File: src/rtl/vga_sync.sv
// vga_sync: free-running VGA timing generator with pixel strobe at clk/2.
// Sync and video_on are registered from next-state counts so they line up with pix_x/pix_y.
module vga_sync #(
    parameter int HD       = 640,
    parameter int HFP      = 16,
    parameter int HSW      = 96,
    parameter int HBP      = 48,
    parameter int VD       = 480,
    parameter int VFP      = 10,
    parameter int VSW      = 2,
    parameter int VBP      = 33,
    parameter bit SYNC_POL = 1'b0
) (
    input  logic       clk,
    input  logic       reset_n,
    output logic       hsync,
    output logic       vsync,
    output logic       video_on,
    output logic       p_tick,
    output logic [9:0] pix_x,
    output logic [9:0] pix_y,
    output logic       frame_tick
);
    localparam int HT = HD + HFP + HSW + HBP;
    localparam int VT = VD + VFP + VSW + VBP;

    if (HT > 1024 || VT > 1024) begin : g_size_check
        $fatal(1, "vga_sync: HT or VT exceeds 1024");
    end

    logic       phase_q;
    logic [9:0] h_q, h_d, v_q, v_d;
    logic       hs_q, vs_q, vid_q;
    logic       h_end, v_end;

    always_comb begin
        h_end = h_q == 10'(HT - 1);
        v_end = v_q == 10'(VT - 1);
        h_d   = phase_q ? (h_end ? 10'd0 : h_q + 10'd1) : h_q;
        v_d   = (phase_q && h_end) ? (v_end ? 10'd0 : v_q + 10'd1) : v_q;
    end

    always_ff @(posedge clk or negedge reset_n) begin
        if (!reset_n) begin
            phase_q <= 1'b0;
            h_q     <= '0;
            v_q     <= '0;
            hs_q    <= ~SYNC_POL;
            vs_q    <= ~SYNC_POL;
            vid_q   <= 1'b0;
        end else begin
            phase_q <= ~phase_q;
            h_q     <= h_d;
            v_q     <= v_d;
            hs_q    <= (h_d >= 10'(HD + HFP) && h_d <= 10'(HD + HFP + HSW - 1)) ? SYNC_POL : ~SYNC_POL;
            vs_q    <= (v_d >= 10'(VD + VFP) && v_d <= 10'(VD + VFP + VSW - 1)) ? SYNC_POL : ~SYNC_POL;
            vid_q   <= (h_d < 10'(HD)) && (v_d < 10'(VD));
        end
    end

    assign p_tick     = phase_q;
    assign pix_x      = h_q;
    assign pix_y      = v_q;
    assign hsync      = hs_q;
    assign vsync      = vs_q;
    assign video_on   = vid_q;
    assign frame_tick = phase_q & h_end & v_end;
endmodule

File: config.mk
export PLATFORM = ihp-sg13g2
export DESIGN_NAME = vga_sync
export DESIGN_NICKNAME = d
export VERILOG_FILES = /design/src/rtl/vga_sync.sv
export SDC_FILE = /design/constraint.sdc
export NUM_CORES = 1
export LEC_CHECK = 0
export BUFFER_PORTS_ARGS = -buffer_cell sg13g2_buf_2
export CORE_MARGIN = 20
export CORE_UTILIZATION = 37
export DETAILED_ROUTE_END_ITERATION = 16
export GPL_ROUTABILITY_DRIVEN = 0
export MAX_ROUTING_LAYER = Metal4
export PLACE_DENSITY_LB_ADDON = 0.15
export SLEW_MARGIN = 40
export SYNTH_ARGS = -nofsm -noshare
export SYNTH_HDL_FRONTEND = slang
export SYNTH_SLANG_ARGS = --single-unit
File: constraint.sdc
create_clock -name clk -period 3 [get_ports clk]
set_input_delay 0.3 -clock clk [delete_from_list [all_inputs] [get_ports clk]]
set_output_delay 0.3 -clock clk [all_outputs]
set_load 0.05 [all_outputs]
# After elaboration in Yosys (flattened, before gate mapping)
# Index checks and enable logic that the tools add are counted.
# Widths: inputs -> output; s select.
# op_classes
add_sub_neg	2
n_bitwise	3
magnitude_cmp	6
n_reduce_logical	4
muxes	6
eq_ne	2
# ops
cell	n
$mux 10	4
$add 10x1->10 const B	2
$eq 10x10->1 const B	2
$ge 10x10->1 const B	1
$ge 10x9->1 const B	1
$le 10x10->1 const B	1
$le 10x9->1 const B	1
$lt 10x10->1 const B	1
$lt 10x9->1 const B	1
$logic_and 1x1->1	4
$and 1x1->1	2
$mux 1	2
$not 1->1	1
# totals
word_cells	29
inputBits	2
reg_bits	24
output_inout_bits	25

# Logic depth before layout (Yosys ltp)
# Gate-level depths: netlist of the first run.
# logic_depth
word_depth	6
ltp_mapped	7
mapped_depth_nobuf	5

# Worst setup path after synthesis of the first run
# Ideal clock, no wire load.
# synth_path
path_kind	flip-flop to output port
start	register phase_q, in the netlist p_tick
end	output port frame_tick
slack_ns	1.463
stages_incl_launch_ff	7
t_arrival_ns	1.237
n_path_buf	2
t_required_ns	2.700
path_cell_list	dfrbpq_1 > and2_2 > buf_8 > and3_1 > buf_2 > nand2_1 > nor2_1
# synth_between
elab_chain_len	2
# synth_lines
item	line_no	rtl
start, declared	31	logic phase_q;
start signal, assigned	52	phase_q <= ~phase_q;
$and 1x1->1 (2 in a row)	67	assign frame_tick = phase_q & h_end & v_end;
end, declared	22	output logic frame_tick
# Every way passes these cells.

# Worst setup path after layout of the first run
# layout_path
start	register h_q[1], in the netlist pix_x[1]
end	output port frame_tick
# layout_between
elab_chain_len	3
# layout_lines
item	line_no	rtl
start, declared	32	logic [9:0] h_q, h_d, v_q, v_d;
start signal, assigned	46	h_q <= '0;
start signal, assigned	53	h_q <= h_d;
$eq 10x10->1	37	h_end = h_q == 10'(HT - 1);
$and 1x1->1 (2 in a row)	67	
# Every way passes these cells.

==> key figures, run 1 <==
Global route
  – Initial antenna violation count: 0
  – Grt total ovfl: 0
  – Total track usage: 6.00%
  – Global-route wire length before repair: 6670 um
  – Number of global-route vias before repair: 1072
  – Largest net degree at the start of global routing: 9

Clock tree
  – H-tree depth: 2
  – Number of CTS-inserted buffers: 5
  – Clock Pin Slew Worst Setup and Hold Paths: 40 ps
  – Setup bufs post-CTS: 0
  – Cts repair resizes: 0
  – Maximum buffer depth of the clock tree: 2
  – Post-CTS Hold Fix Bufs: 0
  – Sinks on Clock Net: 24
  – Clock root buffer: buf_4
  – CTS tree: built
  – Clock latency at the later pin of the worst-skew pair: 190 ps

Setup path
  – Crit start category: register
  – Crit-path max FO: 8
  – Worst Setup Path Type: reg2out
  – Critical path arrival: between 1000 and 1500 ps
  – Critical path endpoint category: output pin
  – WP data required: ~2700 ps

Power
  – PwrDens: roughly 220 mW/mm^2
  – Switching pwr: 70.2 uW
  – Worst IR Drop VDD: 2510 uV
  – Internal: a little under 500 uW
  – Comb pwr share: 0.9%
  – Leak Pwr: 218 nW
  – Register share of total power: 76.2%
  – Overall Power: 557 uW
  – Sw Share: 12.6%
  – Clk pwr share: between 20% and 30%

Layout
  – Final #Nets: roughly 170
  – Layout area overhead: 12.6%
  – Ant diodes: 0
  – Final non-filler cell total: 165
  – Share of layout cells above drive strength 1: a little over a fifth

Logic synthesis
  – Distinct cell type count after synthesis: 27
  – Avg Inst Size Synth: 17.4 um^2
  – Top-count cell post-synth: dfrbpq_1
  – Prevailing post-synth register cell: dfrbpq_1
  – FF+latch count, synth: 24
  – Synth Instances: roughly 130
  – Yosys top cell by area: dfrbpq_1
  – Area of the mapped netlist: 0.00230 mm^2
  – Ys Warns: 1
  – Register area share after synthesis: 51.2%
  – Most frequent cells after synthesis: 24 x dfrbpq_1, 11 x nand3_1, 10 x nor2_1, 9 x nand2_1
  – Mapped Nets: between 100 and 150
  – Largest cells by area after synthesis: dfrbpq_1 51%, xnor2_1 5.1%, nand3_1 4.3%
  – Post-synth top area share: 51.2%

Run
  – Max Cap Viol: 0

STA
  – Worst slew pin tran: 277 ps
  – Max-fanout violation count: 0
  – Clk_skew: 6.29 ps
  – RSZ-0062 raised after global routing: no
  – Final period utilization: 51.4%
  – Slew headroom: between 80 and 90%
  – Setup TNS: 0 ps
  – Hold slack: about 290 ps
  – Final setup fails: 0
  – Fmax: 648 MHz
  – Period minus WS final: 1540 ps
  – Final Hold Viols: 0
  – Slew Limit Fails: 0

Place
  – Cells after DPL: 160
  – Port bufs: 26
  – Detailed placer's ending HPWL: 3240 um

Floorplan
  – Core box area: 0.00591 mm^2
  – Initial Util: about two fifths
  – Ports: 27
  – Die Wd: around 120 um
  – Die Ht: 119 um
  – Tap Count: 0
  – Row count: 20
  – Die area: 0.0141 mm^2

Routing
  – DRT Wirelength: 4110 um
  – WL per Instance: approximately 25 um
  – DR vias: 987
  – DRT iter0 DRCs: 25
  – Initial DRT Pass Iterations: 4
  – Post-route DRC: 0
  – Via-to-Cell Ratio: ~6
  – Post-route ant nets: 0

Status
  – Status: completed

Worst hold path
  – Tightest Hold Check Type: reg2reg
cell type report:
class | instances | area [um^2]
multi-input combinational | 96 | 1010
inverter | 8 | 43.5
fill | 372 | 3330
timing repair buffer | 32 | 279
sequential | 24 | 1180
clock buffer | 5 | 72.6
cell usage in the layout (no fill, tap or decap), drive strengths merged, types with 6 or more instances in the layout:
master,Yosys,final
nand4,6,6
and2,7,7
xnor2,8,8
nand3,11,11
buf,4,37
nor2,11,11
dfrbpq,24,24
o21ai,7,7
nand2,9,9
inv,8,8
path summary, 6_finish.rpt:
check | from | end | slack (ps) | depth (start not counted)
min reg2reg | p_tick | p_tick | 290 | 1
max in group asynchronous | reset_n | hsync | 2190 | 3
min in group asynchronous | reset_n | pix_y[4] | 300 | 1
min | p_tick | p_tick | 290 | 1
max reg2reg | pix_x[6] | pix_y[5] | 1700 | 5
max | pix_x[1] | frame_tick | 1460 | 5
layer usage:
layer	wire length [um]	track usage (%)
Metal5	0	-
Metal4	7	0
Metal3	1870	7.11
Metal2	2230	10.5
state kept, by name, summed over array words and instances (netlist names):
| signal | cells |
|---|---|
| p_tick | 1 |
| pix_y | 10 |
| hsync | 1 |
| vsync | 1 |
| video_on | 1 |
| pix_x | 10 |
cell families after synthesis:
kind of cell | share of synthesized area (%)
and+or+nand+nor | 25.9
xor gates and xnor gates | 8.22
muxes | 1.58
DFF | 51.2
AOI/OAI and AO/OA | 8.38
buffers and inverters | 4.66
power by group through the flow:
| stage | clock network [mW] | logic, mW | registers, mW |
|---|---|---|---|
| after floorplan | 0 | 0.0000142 | 0.430 |
| after global placement | 0 | 0.00525 | 0.430 |
| after detailed placement | 0 | 0.00522 | 0.430 |
| after CTS | 0.132 | 0.00524 | 0.424 |
| after global routing | 0.143 | 0.00583 | 0.423 |
| final | 0.128 | 0.00505 | 0.424 |
critical path: stages (launching register included):
cell and delay, ps:
dfrbpq_1 230, and3_1 170, and3_1 240, nand2_1 150
nor2_1 90, buf_2 170
per-stage QoR:
stage	util, %	setup WS, ps	cell area, um^2
final	43.7	1460	2580
after global routing	43.7	1330	2580
after CTS	43.7	1450	2580
after detailed placement	42.5	1670	2510
after global placement	42.5	1720	2510
after floorplan	-	1460	2300
(Power assumes the default switching activity.)
==> run 2: changes to the inputs <==
==> constraint.sdc (replaced) <==
create_clock -name clk -period 1.5 [get_ports clk]
set_input_delay 0.15 -clock clk [delete_from_list [all_inputs] [get_ports clk]]
set_output_delay 0.15 -clock clk [all_outputs]
set_load 0.05 [all_outputs]
==> key figures, run 2 (synthesis results as in run 1) <==
Floorplan
  – Row count: 20 (unchanged)
  – Die area: 0.0141 mm^2 (unchanged)
  – Initial Util: 38.8% (unchanged)
  – Die Ht: 119 um (unchanged)
  – Ports: 27 (unchanged)
  – Tap Count: 0 (unchanged)
  – Core box area: 0.00591 mm^2 (unchanged)
  – Die Wd: 119 um (unchanged)

STA
  – Setup WS post-layout: 144 ps (was 1460 ps)
  – Slew Limit Fails: 0 (unchanged)
  – Final setup fails: 0 (unchanged)
  – Final Hold Viols: 0 (unchanged)
  – Setup TNS: 0 ps (unchanged)
  – Worst slew pin tran: 276 ps (was 277 ps)
  – Period minus WS final: 1360 ps
  – Fmax: approximately 740 MHz
  – Final period utilization: 90.4%
  – RSZ-0062 raised after global routing: no (unchanged)
  – Slew headroom: 89.0% (was 88.9%)
  – Clk_skew: 3.80 ps (was 6.29 ps)
  – Max-fanout violation count: 0 (unchanged)

Clock tree
  – Clock Pin Slew Worst Setup and Hold Paths: 50 ps (was 40 ps)
  – H-tree depth: 2 (unchanged)
  – Maximum buffer depth of the clock tree: 2 (unchanged)
  – CTS tree: built (unchanged)
  – Clock root buffer: buf_4 (unchanged)
  – Clock latency at the later pin of the worst-skew pair: 190 ps (about the same)
  – Number of CTS-inserted buffers: 5 (unchanged)
  – Sinks on Clock Net: 24 (unchanged)

Power
  – PwrDens: 433 mW/mm^2 (was 216 mW/mm^2)
  – Worst IR Drop VDD: 2620 uV (was 2510 uV)
  – Leak Pwr: 218 nW (about the same)
  – Overall Power: 1.12 mW (was 557 uW)

Routing
  – DRT Wirelength: 4250 um (was 4110 um)
  – Initial DRT Pass Iterations: 4 (unchanged)
  – Post-route ant nets: 0 (unchanged)
  – WL per Instance: 25.6 um (was 24.9 um)
  – DR vias: 1037 (was 987)
  – Via-to-Cell Ratio: 6.25 (was 5.98)
  – DRT iter0 DRCs: 39 (was 25)
  – Post-route DRC: 0 (unchanged)

Status
  – Status: completed (unchanged)

Setup path
  – WP buf/inv: 1 (unchanged)
  – Critical path endpoint category: output pin (unchanged)
  – Max incr delay on CP: 240 ps (about the same)
  – Worst path top cell family by delay: simple AND/OR/NAND/NOR gates (unchanged)
  – Worst Setup Path Type: reg2out (unchanged)
  – Crit-path cells: and3_1 > and3_2 > nand2_1 > nor2_1 > buf_2 (was and3_1 > and3_1 > nand2_1 > nor2_1 > buf_2)
  – Crit-path max FO: 8 (unchanged)
  – WP data required: 1350 ps (was 2700 ps)
  – Critical path arrival: 1210 ps (was 1240 ps)
  – Crit start category: register (unchanged)
  – Slowest-stage cell, CP: and3_2 (was and3_1)

Layout
  – Fillers: 368 (was 372)
  – Most common cell after layout, fill and taps aside: buf_2 (unchanged)
  – Multi-input gate area: 0.00101 mm^2 (unchanged)
  – Final non-filler cell total: 166 (was 165)
  – Ant diodes: 0 (unchanged)
  – Most frequent cells in the layout: 26 x buf_2, 24 x dfrbpq_1, 11 x nand3_1 (unchanged)
  – Reg area: 0.00118 mm^2 (unchanged)
  – Layout area overhead: 12.9% (was 12.6%)
  – Final #Nets: 170 (was 169)
  – Share of layout cells above drive strength 1: 21.7% (was 21.2%)

Global route
  – Total track usage: 6.02% (was 6.00%)
  – Largest net degree at the start of global routing: 9 (unchanged)
  – Global-route wire length before repair: 6670 um (about the same)
  – Initial antenna violation count: 0 (unchanged)
  – Number of global-route vias before repair: 1089 (was 1072)
  – Grt total ovfl: 0 (unchanged)

Run
  – Max Cap Viol: 0 (unchanged)

Place
  – Detailed placer's ending HPWL: 3330 um (was 3240 um)
  – Cells after DPL: 161 (was 160)
  – Setup WS pre-CTS: 237 ps (was 1670 ps)
  – Port bufs: 26 (unchanged)

Worst hold path
  – Tightest Hold Check Type: in2async (was reg2reg)
run 2: area by class of cell:
class | count | area share, %
Sequential cell | 24 | 45.4
Inverter | 8 | 1.68
Timing Repair Buffer | 33 | 11.1
Clock buffer | 5 | 2.80
Multi-Input combinational cell | 96 | 39.1
run 2: path summary, 6_finish.rpt:
path	from	to	slack (ps)	cells past startpoint
worst max register to register	pix_x[2]	pix_y[5]	220	5
max in group asynchronous	reset_n	pix_y[3]	850	3
worst max-delay path	pix_x[2]	frame_tick	140	5
min in group clk	p_tick	p_tick	290	1
worst min-delay path	reset_n	pix_y[0]	190	1
worst min register to register	p_tick	p_tick	290	1
run 2: worst register-to-register path, delay by kind of cell, from the launching register on:
kind | cells | stage delay, ps
and+or+nand+nor | 4 | 840
DFF | 1 | 220
xor gates and xnor gates | 1 | 100
run 2: repair_timing:
action                     in CTS  in global routing
hold buffers                    0                  0
gates resized for setup         0                  1
setup buffers                   0                  0
setup endpoints to repair       0                  1
run 2: power breakdown:
group          switching [mW]  internal, mW
combinational         0.00876       0.00188
sequential                  0         0.848
clock                   0.139         0.123
total                   0.148         0.973
run 2: per-stage QoR:
step | hold WS (ps) | cell area (um^2) | util, %
after floorplan | 247 | 2300 | -
after global placement | 267 | 2520 | 42.6
after detailed placement | 282 | 2520 | 42.6
after CTS | 194 | 2590 | 43.8
after global routing | 193 | 2590 | 43.8
final | 194 | 2590 | 43.8
run 2: layer usage:
layer / GRT usage, % / wire, um
Metal5: - / 0
Metal4: 0 / 12
Metal3: 7.39 / 2010
Metal2: 10.2 / 2230
==> run 3: changes to the inputs <==
--- a/config.mk
+++ b/config.mk
@@ -6,7 +6,7 @@
 export NUM_CORES = 1
 export LEC_CHECK = 0
 export BUFFER_PORTS_ARGS = -buffer_cell sg13g2_buf_2
-export CORE_MARGIN = 20
+export CORE_MARGIN = 35
 export CORE_UTILIZATION = 37
 export DETAILED_ROUTE_END_ITERATION = 16
 export GPL_ROUTABILITY_DRIVEN = 0
==> key figures, run 3 (synthesis results as in run 1) <==
Setup path
  – Worst Setup Path Type: reg2out (unchanged)
  – Worst path top cell family by delay: simple AND/OR/NAND/NOR gates (unchanged)
  – Critical path endpoint category: output pin (unchanged)
  – Max incr delay on CP: 250 ps (was 240 ps)
  – Crit start category: register (unchanged)
  – Slowest-stage cell, CP: and3_1 (was and3_2)
  – WP buf/inv: 1 (unchanged)
  – Crit-path max FO: 8 (unchanged)
  – Crit-path cells: and3_1 > and3_1 > nand2_1 > nor2_1 > buf_2 (was and3_1 > and3_2 > nand2_1 > nor2_1 > buf_2)
  – WP data required: 1350 ps (about the same)
  – FF-to-FF Start: pix_x[1] (was pix_x[2])
  – Critical path arrival: 1250 ps (was 1210 ps)
  – Worst reg-to-reg path cell count: 5 (unchanged)
  – Reg-to-Reg End: pix_y[5] (unchanged)
  – Worst path most repeated cell: and3_1
  – R2r setup slk: 260 ps (was 220 ps)

Floorplan
  – Die area: 0.0221 mm^2 (was 0.0141 mm^2)
  – Die Wd: 149 um (was 119 um)
  – Die Ht: 149 um (was 119 um)
  – Ports: 27 (unchanged)
  – Initial Util: 38.6% (was 38.8%)
  – Row count: 20 (unchanged)
  – Core box area: 0.00595 mm^2 (was 0.00591 mm^2)
  – Tap Count: 0 (unchanged)

STA
  – Slew headroom: 88.7% (was 89.0%)
  – Final period utilization: 93.6% (was 90.4%)
  – Fmax: 713 MHz (was 738 MHz)
  – Slew Limit Fails: 0 (unchanged)
  – Final Hold Viols: 0 (unchanged)
  – Clk_skew: 1.94 ps (was 3.80 ps)
  – Worst slew pin tran: 284 ps (was 276 ps)
  – Max-fanout violation count: 0 (unchanged)
  – Setup TNS: 0 ps (unchanged)
  – Final setup fails: 0 (unchanged)
  – RSZ-0062 raised after global routing: no (unchanged)
  – Period minus WS final: 1400 ps (was 1360 ps)

Power
  – Sw Share: 12.7% (was 13.2%)
  – Leak Pwr: 219 nW (was 218 nW)
  – Comb pwr share: 0.9% (was 1.0%)
  – Register share of total power: 76.1% (was 75.6%)
  – Internal: 973 uW (about the same)
  – Clk pwr share: 22.9% (was 23.4%)
  – PwrDens: 431 mW/mm^2 (was 433 mW/mm^2)
  – Switching pwr: 141 uW (was 148 uW)
  – Worst IR Drop VDD: 4310 uV (was 2620 uV)

Global route
  – Total track usage: 3.81% (was 6.02%)
  – Largest net degree at the start of global routing: 9 (unchanged)
  – Number of global-route vias before repair: 1057 (was 1089)
  – Initial antenna violation count: 0 (unchanged)
  – Grt total ovfl: 0 (unchanged)
  – Global-route wire length before repair: 6650 um (was 6670 um)

Layout
  – Multi-input gate area: 0.00102 mm^2 (was 0.00101 mm^2)
  – Ant diodes: 0 (unchanged)
  – Reg area: 0.00118 mm^2 (unchanged)
  – Fillers: 378 (was 368)
  – Design area: 0.00259 mm^2 (about the same)
  – Layout area overhead: 12.7% (was 12.9%)
  – Final #Nets: 169 (was 170)
  – Most common cell after layout, fill and taps aside: buf_2 (unchanged)
  – Share of layout cells above drive strength 1: 21.8% (was 21.7%)
  – Most frequent cells in the layout: 26 x buf_2, 24 x dfrbpq_1, 11 x nand3_1 (unchanged)

Status
  – Status: completed (unchanged)

Clock tree
  – Post-CTS Hold Fix Bufs: 0 (unchanged)
  – Clock root buffer: buf_4 (unchanged)
  – Sinks on Clock Net: 24 (unchanged)
  – Clock latency at the later pin of the worst-skew pair: 190 ps (about the same)
  – CTS tree: built (unchanged)
  – Clock Pin Slew Worst Setup and Hold Paths: 40 ps (was 50 ps)
  – Number of CTS-inserted buffers: 5 (unchanged)
  – Maximum buffer depth of the clock tree: 2 (unchanged)
  – H-tree depth: 2 (unchanged)

Routing
  – Post-route DRC: 0 (unchanged)
  – Via-to-Cell Ratio: 6.21 (was 6.25)
  – DRT iter0 DRCs: 32 (was 39)
  – Post-route ant nets: 0 (unchanged)
  – DR vias: 1024 (was 1037)
  – Initial DRT Pass Iterations: 4 (unchanged)
  – WL per Instance: 26.8 um (was 25.6 um)
  – DRT Wirelength: 4420 um (was 4250 um)

Place
  – Port bufs: 26 (unchanged)
  – Area after DPL: 0.00251 mm^2 (was 0.00252 mm^2)
  – Detailed placer's ending HPWL: 3490 um (was 3330 um)

Worst hold path
  – Tightest Hold Check Type: in2async (unchanged)

Run
  – Max Cap Viol: 0 (unchanged)
[run 3: changes by cell type in the layout (fill, tap and decap cells not counted)]
cell / previous run / this run
nor2_1: 10 / 9
and3_1: 4 / 5
and3_2: 1 / 0
buf_1: 7 / 6
nor2_2: 1 / 2
[run 3: final cells by class]
class	instances	area share [%]
sequential	24	45.4
multi-input combinational	96	39.3
timing repair buffer	32	10.8
clock buffer	5	2.81
inverter	8	1.68
[run 3: worst max-delay path by stage]
| stage | startpoint | endpoint | slack [ps] | cells past startpoint |
|---|---|---|---|---|
| after floorplan | p_tick | frame_tick | 110 | 6 |
| after global placement | pix_x[1] | pix_y[5] | 270 | 5 |
| after detailed placement | pix_x[1] | pix_y[5] | 270 | 5 |
| after CTS | pix_x[6] | frame_tick | 70 | 5 |
| after global routing | pix_x[1] | frame_tick | 0.5 | 5 |
| final | pix_x[1] | frame_tick | 100 | 5 |
[run 3: power by group through the flow]
stage	registers (mW)	logic, mW	clock network (mW)
after CTS	0.848	0.0110	0.267
after floorplan	0.860	0.0000142	0
after global placement	0.859	0.0105	0
after global routing	0.847	0.0116	0.287
final	0.848	0.0104	0.256
after detailed placement	0.859	0.0109	0
[run 3: repair_timing]
action | 4_1_cts | 5_1_grt
setup buffers | 0 | 0
resized for setup | 0 | 1
endpoints found under the hold margin | 0 | 0
endpoints found under the setup margin | 0 | 1
[run 3: layer usage]
metal / up-vias / wire length, um / track usage, %
Metal1: 546 / - / -
Metal2: 461 / 2270 / 6.54
Metal3: 17 / 2060 / 4.68
Metal4: 0 / 83 / 0
Metal5: - / 0 / -
[run 3: metrics by stage]
step | utilization, % | cells | hold WS (ps) | worst slack [ps] | total power [mW]
2_1_floorplan | - | 132 | 247 | 113 | 0.860
3_3_place_gp | 42.2 | 160 | 267 | 274 | 0.870
3_5_place_dp | 42.2 | 160 | 280 | 267 | 0.870
4_1_cts | 43.4 | 165 | 211 | 72.4 | 1.13
5_1_grt | 43.5 | 165 | 205 | 0.550 | 1.15
6_report | 43.5 | 165 | 209 | 96.6 | 1.11
